[config.mk]
export PLATFORM = ihp-sg13g2
export DESIGN_NAME = multicycle_control
export DESIGN_NICKNAME = d
export VERILOG_FILES = /design/src/rtl/cpu_pkg.sv /design/src/rtl/mc_output_decode.sv /design/src/rtl/multicycle_control.sv
export SDC_FILE = /design/constraint.sdc
export NUM_CORES = 1
export LEC_CHECK = 0
export BUFFER_PORTS_ARGS = -buffer_cell sg13g2_buf_2
export CORE_AREA = 20 20 83 86
export DETAILED_ROUTE_END_ITERATION = 12
export DIE_AREA = 0 0 103 106
export PLACE_DENSITY_LB_ADDON = 0.3
export SKIP_LAST_GASP = 1
export SLEW_MARGIN = 25
export SYNTH_ARGS = -nofsm -noshare
export SYNTH_HDL_FRONTEND = slang
export SYNTH_SLANG_ARGS = --single-unit
[constraint.sdc]
create_clock -name Clock -period 2.87 [get_ports Clock]
set_input_delay 0.574 -clock Clock [delete_from_list [all_inputs] [get_ports Clock]]
set_output_delay 0.574 -clock Clock [all_outputs]
set_load 0.005 [all_outputs]
[src/rtl/cpu_pkg.sv]
`default_nettype none
// +----------------------------------------------------------------------------+
// | cpu_pkg: opcodes, sequencer states and datapath select encodings           |
// | Revision: 1.0                                                              |
// +----------------------------------------------------------------------------+
package cpu_pkg;

  localparam logic [3:0] c_op_rtype = 4'h0;
  localparam logic [3:0] c_op_addi  = 4'h1;
  localparam logic [3:0] c_op_lw    = 4'h8;
  localparam logic [3:0] c_op_sw    = 4'h9;
  localparam logic [3:0] c_op_beq   = 4'hA;
  localparam logic [3:0] c_op_bne   = 4'hB;
  localparam logic [3:0] c_op_jmp   = 4'hC;
  localparam logic [3:0] c_op_halt  = 4'hF;

  typedef enum logic [2:0] {
    S_FETCH  = 3'd0,
    S_DECODE = 3'd1,
    S_EXEC   = 3'd2,
    S_MEM    = 3'd3,
    S_WB     = 3'd4,
    S_HALT   = 3'd5
  } state_t;

  localparam logic [1:0] c_aluop_add    = 2'b00;
  localparam logic [1:0] c_aluop_sub    = 2'b01;
  localparam logic [1:0] c_aluop_funct  = 2'b10;

  localparam logic [1:0] c_pcsrc_alu    = 2'd0;
  localparam logic [1:0] c_pcsrc_aluout = 2'd1;
  localparam logic [1:0] c_pcsrc_jump   = 2'd2;

  localparam logic [1:0] c_srcb_rt      = 2'd0;
  localparam logic [1:0] c_srcb_one     = 2'd1;
  localparam logic [1:0] c_srcb_imm     = 2'd2;

  typedef struct packed {
    logic       iord;
    logic       mem_read;
    logic       mem_write;
    logic       ir_write;
    logic       pc_write;
    logic [1:0] pc_src;
    logic       alu_src_a;
    logic [1:0] alu_src_b;
    logic [1:0] alu_op;
    logic       reg_dst;
    logic       reg_write;
    logic       mem_to_reg;
    logic       halted;
  } ctrl_t;

  function automatic logic is_legal_op(input logic [3:0] op);
    case (op)
      c_op_rtype, c_op_addi, c_op_lw, c_op_sw,
      c_op_beq, c_op_bne, c_op_jmp, c_op_halt: is_legal_op = 1'b1;
      default:                                 is_legal_op = 1'b0;
    endcase
  endfunction

endpackage
`default_nettype wire

[src/rtl/mc_output_decode.sv]
`default_nettype none
// +----------------------------------------------------------------------------+
// | mc_output_decode: combinational control outputs from state/opcode/flags    |
// | Revision: 1.0                                                              |
// +----------------------------------------------------------------------------+
module mc_output_decode
  import cpu_pkg::*;
(
  input  state_t     state,
  input  logic [3:0] opcode,
  input  logic       zero,
  input  logic       run,
  input  logic       mem_ready,
  output ctrl_t      ctrl
);

  always_comb begin
    ctrl = '0;
    case (state)
      S_FETCH: begin
        if (run) begin
          ctrl.mem_read  = 1'b1;
          ctrl.alu_src_b = c_srcb_one;
          ctrl.alu_op    = c_aluop_add;
          // IR and PC+1 are captured on the edge that completes the fetch
          if (mem_ready) begin
            ctrl.ir_write = 1'b1;
            ctrl.pc_write = 1'b1;
            ctrl.pc_src   = c_pcsrc_alu;
          end
        end
      end
      S_DECODE: begin
        ctrl.alu_src_b = c_srcb_imm;
        ctrl.alu_op    = c_aluop_add;
        if (opcode == c_op_jmp) begin
          ctrl.pc_write = 1'b1;
          ctrl.pc_src   = c_pcsrc_jump;
        end
      end
      S_EXEC: begin
        case (opcode)
          c_op_rtype: begin
            ctrl.alu_src_a = 1'b1;
            ctrl.alu_src_b = c_srcb_rt;
            ctrl.alu_op    = c_aluop_funct;
          end
          c_op_addi, c_op_lw, c_op_sw: begin
            ctrl.alu_src_a = 1'b1;
            ctrl.alu_src_b = c_srcb_imm;
            ctrl.alu_op    = c_aluop_add;
          end
          c_op_beq, c_op_bne: begin
            ctrl.alu_src_a = 1'b1;
            ctrl.alu_src_b = c_srcb_rt;
            ctrl.alu_op    = c_aluop_sub;
            ctrl.pc_src    = c_pcsrc_aluout;
            ctrl.pc_write  = (opcode == c_op_beq) ? zero : ~zero;
          end
          default: ;
        endcase
      end
      S_MEM: begin
        ctrl.iord      = 1'b1;
        ctrl.mem_read  = (opcode == c_op_lw);
        ctrl.mem_write = (opcode == c_op_sw);
      end
      S_WB: begin
        ctrl.reg_write  = 1'b1;
        ctrl.reg_dst    = (opcode == c_op_rtype);
        ctrl.mem_to_reg = (opcode == c_op_lw);
      end
      S_HALT:  ctrl.halted = 1'b1;
      default: ;
    endcase
  end

endmodule
`default_nettype wire

[src/rtl/multicycle_control.sv]
`default_nettype none
// +----------------------------------------------------------------------------+
// | multicycle_control: FETCH/DECODE/EXEC/MEM/WB sequencer for the 24-bit CPU  |
// | Option: MC_ILLEGAL_TRAP_EN traps illegal opcodes to HALT, adds Illegal.    |
// | Revision: 1.0                                                              |
// +----------------------------------------------------------------------------+
module multicycle_control
  import cpu_pkg::*;
(
  input  logic       Clock,
  input  logic       Reset,
  input  logic       Run,
  input  logic [3:0] Opcode,
  input  logic       Zero,
  input  logic       MemReady,
  output logic       IorD,
  output logic       MemRead,
  output logic       MemWrite,
  output logic       IRWrite,
  output logic       PCWrite,
  output logic [1:0] PCSrc,
  output logic       ALUSrcA,
  output logic [1:0] ALUSrcB,
  output logic [1:0] ALUOp,
  output logic       RegDst,
  output logic       RegWrite,
  output logic       MemToReg,
  output logic       Halted,
  output logic [2:0] State
`ifdef MC_ILLEGAL_TRAP_EN
  ,
  output logic       Illegal
`endif
);

  state_t r_state;
  state_t w_next;
  ctrl_t  w_ctrl;
  ctrl_t  w_ctrl_out;

  always_ff @(posedge Clock or posedge Reset) begin
    if (Reset) r_state <= S_FETCH;
    else       r_state <= w_next;
  end

  always_comb begin
    w_next = r_state;
    case (r_state)
      S_FETCH: if (Run && MemReady) w_next = S_DECODE;
      S_DECODE: begin
        if (Opcode == c_op_jmp)       w_next = S_FETCH;
        else if (Opcode == c_op_halt) w_next = S_HALT;
        else if (!is_legal_op(Opcode))
`ifdef MC_ILLEGAL_TRAP_EN
          w_next = S_HALT;
`else
          w_next = S_FETCH;
`endif
        else                          w_next = S_EXEC;
      end
      S_EXEC: begin
        case (Opcode)
          c_op_rtype, c_op_addi: w_next = S_WB;
          c_op_lw, c_op_sw:      w_next = S_MEM;
          default:               w_next = S_FETCH;
        endcase
      end
      S_MEM:   if (MemReady) w_next = (Opcode == c_op_lw) ? S_WB : S_FETCH;
      S_WB:    w_next = S_FETCH;
      S_HALT:  w_next = S_HALT;
      default: w_next = S_FETCH;
    endcase
  end

  mc_output_decode u_decode (
    .state     (r_state),
    .opcode    (Opcode),
    .zero      (Zero),
    .run       (Run),
    .mem_ready (MemReady),
    .ctrl      (w_ctrl)
  );

  // Reset masks outputs combinationally so an in-flight memory request drops at once
  assign w_ctrl_out = Reset ? '0 : w_ctrl;

  assign IorD     = w_ctrl_out.iord;
  assign MemRead  = w_ctrl_out.mem_read;
  assign MemWrite = w_ctrl_out.mem_write;
  assign IRWrite  = w_ctrl_out.ir_write;
  assign PCWrite  = w_ctrl_out.pc_write;
  assign PCSrc    = w_ctrl_out.pc_src;
  assign ALUSrcA  = w_ctrl_out.alu_src_a;
  assign ALUSrcB  = w_ctrl_out.alu_src_b;
  assign ALUOp    = w_ctrl_out.alu_op;
  assign RegDst   = w_ctrl_out.reg_dst;
  assign RegWrite = w_ctrl_out.reg_write;
  assign MemToReg = w_ctrl_out.mem_to_reg;
  assign Halted   = w_ctrl_out.halted;
  assign State    = r_state;

`ifdef MC_ILLEGAL_TRAP_EN
  logic r_illegal;

  always_ff @(posedge Clock or posedge Reset) begin
    if (Reset)
      r_illegal <= 1'b0;
    else if (r_state == S_DECODE && !is_legal_op(Opcode))
      r_illegal <= 1'b1;
  end

  assign Illegal = r_illegal;
`endif

endmodule
`default_nettype wire

==> results of run 1 <==
## critical path, cell delays in order
cell and delay (ns):
buf_2 0.08, inv_1 0.11, nand2_1 0.09, nor3_1 0.16
nor2b_1 0.14, buf_2 0.09
## layer usage
layer   vias up  part of all wire (%)  wire length, um
Metal2      232                    48             1128
Metal4        0                  0.64               15
Metal1      288                     -                -
Metal3        6                    52             1217
Metal5        -                     0                0
## power breakdown
group	switching, mW	total [mW]	internal [mW]
combinational	0.0715	0.132	0.0603
sequential	0.0124	0.0887	0.0763
clock	0.0142	0.0358	0.0214
## kinds of logic after synthesis
group	after synthesis	share of synthesized area, %
buffers and inverters	12	21.77
XOR/XNOR	1	1.643
flip-flops	3	16.63
AO/OA/AOI/OAI	10	11.70
AND/OR/NAND/NOR	39	48.26
## how the worst min path moves through the flow
stage              from        to  slack (ns)  cells past startpoint
2_1_floorplan  State[2]  State[0]        0.46                      3
3_3_place_gp   State[1]  State[0]        0.40                      2
4_1_cts        State[1]  State[0]        0.41                      2
6_report       State[1]  State[0]        0.41                      2
5_1_grt        State[1]  State[0]        0.44                      2
3_5_place_dp   State[1]  State[0]        0.40                      2
## stage by stage
stage,std cells,setup slack (ns)
detailed placement,91,1.034
CTS,95,1.028
global route,95,0.9884
floorplan,65,1.281
finish,95,1.052
global placement,91,1.046
## layout make-up
class | instances | area (um2) | area share (%)
timing repair buffer | 30 | 266.7 | 25.65
multi-input combinational | 50 | 544.3 | 52.36
clock inverter | 1 | 5.443 | 0.5236
sequential | 3 | 147.0 | 14.14
clock buffer | 3 | 27.22 | 2.618
inverter | 8 | 48.99 | 4.712
## cell usage in the layout, fill, tap and decap left out, types with 3 or more instances in the layout
master and instances:
nand3_1 3, dfrbpq_1 3, o21ai_1 3, a21o_1 3
and2_1 3, buf_1 3, a21oi_1 3, nand2_1 3
nor2_1 5, inv_1 8, buf_2 30
==> out/metrics.cfg, run 1 <==
[sta]
upper_clock_frequency_limit_ghz=0.5500
finClkSkew_ns=0.002065
setup_total_negative_slack_ns=0
drv_fanout=0
final-max-slew-violation-count=0
whs_ns=0.4071
fin_crit_ns=1.818
rsz_0062_raised_after_global_routing=no
rel_slew_slack_pct=91.60
finalHoldViolations=0
final-setup-viol-count=0
worst_pin_slew_ns=0.2105
layout_worst_path_cycle_share_pct=63.35

[yosys]
post_synth.cell_area_avg_um2=13.59
synth.yosys.seq_area_share_pct=16.63
yosys_register_bits=3
syn-instance-count=65
yosys_most_used_dff=dfrbpq_1
synth-warning-count=1
synth.cell_area_um2=883.6
number_of_nets_produced_by_synthesis=74
netlist-cell-type-count=29
synth.area.top_cells=dfrbpq_1, buf_16, nor4_2
netlist.top_cell.by_area=dfrbpq_1
post-synth-top-area-fraction_pct=16.63
synth.most_common_cell=inv_1
synth.cells.most_frequent=inv_1, nor2_1

[layout]
fillerInstances=283
area_growth_syn_to_layout_pct=17.66
finalCoreUtilization_pct=27.55
final_nets=105
largest_register_ffs=3
drive_gt1_share_pct=40.00
finish.instance_area_mm2=0.001040
antenna_cells_inserted=0

[worst_setup_path]
arrival_worst_endpoint_ns=1.24
worst-setup-path-type=in -> out
timing.reg2reg.setup_slack_ns=1.84
crit_path_start=Reset
endpoint=MemToReg
crit_reg_reg_startpoint=State[0]
required_ns=2.30
logic_depth_of_the_worst_register_to_register_path=5
worst_setup_path_end_kind=primary output
critPathMaxFanout=5
regToRegEndpoint=State[2]
cp-start-kind=input port

[pwr]
p_leak_nw=172.1
worst_ir_drop_vdd_mv=1.257
power_after_layout_mw=0.2563
p_per_area_mw_per_mm2=246.6

[flow_run]
timing.max_cap.violations=0

[grt]
metal4_usage_pct=0
first_global_vias=582
grt_max_degree=9
global_route.overflow_total=0
globalRoute.busiestLayer=Metal2
grtUsageTotal_pct=2.996
number_of_antenna_violations_at_the_first_check_in_global_routing=0
grt.metal2_usage_pct=6.713
grt_first_pass_wirelength_um=3578
global_route.usage.metal3_pct=5.431

[floorplan]
start_util_pct=23.41
fp.dieH_um=106
n_tap_cell=0
fp.dieW_um=103
die_area_mm2=0.01092
std_cell_rows=16
floorplan.io_pins=28
core_area_mm2=0.003774

[clocking]
clkLatencyLatePin_ns=0.14
number_of_sinks_driven_by_the_clock_tree=3
root_buffer=buf_2
cts.repair_timing.setup_buffer_count=0
clockBufferDepth=2
cts_tree=built
clkTransAtPathRegs_ns=0.03
cts.hold.buffers_added=0
post_cts.resized_instances=0
deepest_level_of_the_cts_h_tree=1
cts_inserted_buffers=3

[detailed_routing]
drc_errors_left=0
drt_first_iter_violations=21
mean_number_of_vias_per_cell=5.537
detail_route.wirelength_um=2360
routed-via-count=526
wire_per_inst_um=24.84
final_antenna_net_count=0
drt-pass1-iter-count=4

[outcome]
result_of_the_run=finished, final reports clean

[placed_design]
routabilityCongestion=0.5743
hpwl_um=2058
place_area_mm2=0.001007
portBuffers=27

[hold_path]
hold_removal_path_class=reg -> reg

(Power assumes the default switching activity.)
==> inputs of run 2 (changes only) <==
clock period = 1.6 ns   (was 2.87 ns; I/O delays follow)
==> out/metrics.cfg, run 2 (synthesis results as in run 1) <==
[clocking]
clkTransAtPathRegs_ns=0.03  ; about the same
clkLatencyLatePin_ns=0.13  ; about the same
clockBufferDepth=2  ; unchanged
cts.hold.buffers_added=0  ; unchanged
root_buffer=buf_2
post_cts.resized_instances=0  ; unchanged
cts_tree=built
deepest_level_of_the_cts_h_tree=1  ; unchanged
cts.repair_timing.setup_buffer_count=0  ; unchanged
number_of_sinks_driven_by_the_clock_tree=3  ; unchanged
cts_inserted_buffers=3  ; unchanged

[detailed_routing]
mean_number_of_vias_per_cell=5.716  ; +3.2%
drc_errors_left=0  ; unchanged
detail_route.wirelength_um=2412  ; +2.2%
final_antenna_net_count=0  ; unchanged
drt_first_iter_violations=35  ; +67%
routed-via-count=543  ; +3.2%
drt-pass1-iter-count=4  ; unchanged
wire_per_inst_um=25.39  ; +2.2%

[worst_setup_path]
cp-start-kind=register
required_ns=1.28  ; -1.02 ns
worst-setup-path-type=reg -> out
worst_setup_path_end_kind=primary output
critPathMaxFanout=7  ; +2
arrival_worst_endpoint_ns=1.14  ; -0.10 ns

[sta]
rsz_0062_raised_after_global_routing=no
rel_slew_slack_pct=90.88  ; -0.72 points
finClkSkew_ns=0.001380  ; -0.0006845 ns
layout_worst_path_cycle_share_pct=90.97
final-setup-viol-count=0  ; unchanged
upper_clock_frequency_limit_ghz=0.6870
setup_total_negative_slack_ns=0  ; unchanged
fin_crit_ns=1.456
final-max-slew-violation-count=0  ; unchanged
drv_fanout=0  ; unchanged
worst_pin_slew_ns=0.2286  ; +0.01811 ns
finalHoldViolations=0  ; unchanged

[floorplan]
start_util_pct=23.41  ; unchanged
std_cell_rows=16  ; unchanged
floorplan.io_pins=28  ; unchanged
fp.dieW_um=103  ; unchanged
die_area_mm2=0.01092  ; unchanged
fp.dieH_um=106  ; unchanged
core_area_mm2=0.003774  ; unchanged
n_tap_cell=0  ; unchanged

[outcome]
result_of_the_run=finished, final reports clean

[placed_design]
routabilityCongestion=0.5780  ; +0.64%
place_area_mm2=0.001007  ; unchanged
portBuffers=27  ; unchanged
hpwl_um=2053  ; -0.25%

[layout]
area_growth_syn_to_layout_pct=17.66  ; unchanged
layout_common_cells=buf_2, inv_1, nor2_1
mostFrequentLayoutCell=buf_2
final_nets=105  ; unchanged
finish.instance_area_mm2=0.001040  ; unchanged
antenna_cells_inserted=0  ; unchanged
drive_gt1_share_pct=40.00  ; unchanged
largest_register_ffs=3  ; unchanged

[grt]
grt_first_pass_wirelength_um=3722  ; +4.0%
grtUsageTotal_pct=3.150  ; +0.15 points
global_route.overflow_total=0  ; unchanged
number_of_antenna_violations_at_the_first_check_in_global_routing=0  ; unchanged
first_global_vias=580  ; -0.34%
grt_max_degree=9  ; unchanged

[pwr]
worst_ir_drop_vdd_mv=1.097  ; -13%
p_leak_nw=171.7  ; -0.23%
p_per_area_mw_per_mm2=439.6  ; +78%

[flow_run]
timing.max_cap.violations=0  ; unchanged

[hold_path]
hold_removal_path_class=in -> reg

run 2: worst max-delay path: stages, from the launching register on:
cell and delay [ns]:
dfrbpq_1 0.23, buf_1 0.16, nand2b_2 0.17, nor3_2 0.09, and4_1 0.19, or3_1 0.08
buf_2 0.07
run 2: path summary, 6_finish.rpt:
check | from | end | slack [ns] | depth (start not counted)
max in group asynchronous | Reset | State[2] | 1.08 | 2
worst min register to register | State[2] | State[0] | 0.44 | 2
worst max-delay path | State[1] | PCWrite | 0.14 | 6
worst max register to register | State[0] | State[2] | 0.59 | 5
worst min-delay path | Run | State[0] | 0.38 | 3
min in group asynchronous | Reset | State[0] | 0.50 | 2
run 2: power by group:
part | internal [mW] | switching [mW] | total [mW]
registers | 0.137 | 0.0342 | 0.171
clock network | 0.0384 | 0.0227 | 0.0612
logic | 0.108 | 0.117 | 0.225
run 2: final cells by class:
cell class / instances / area, um2
Inverter: 8 / 48.99
Multi-Input combinational cell: 50 / 544.3
Clock buffer: 3 / 27.22
Timing Repair Buffer: 30 / 266.7
Sequential cell: 3 / 147.0
Clock inverter: 1 / 5.443
Fill cell: 281 / 2734
run 2: metal layers:
layer   global-route usage (%)  routed length (um)  vias up
Metal4                       0                  17        0
Metal1                       -                   -      285
Metal3                   5.497                1245        4
Metal5                       0                   0        -
Metal2                   7.356                1150      254
run 2: stage by stage:
step                      hold slack [ns]  total power, mW  setup slack (ns)  util [%]  std cells
after floorplan                    0.4322           0.3992            0.5192         -         65
after global placement             0.4182           0.4009            0.2777     26.68         91
after detailed placement           0.4191           0.3972            0.2760     26.68         91
after CTS                          0.3755           0.4599            0.1375     27.55         95
after global routing               0.3863           0.4984           0.06340     27.55         95
final                              0.3809           0.4571            0.1444     27.55         95
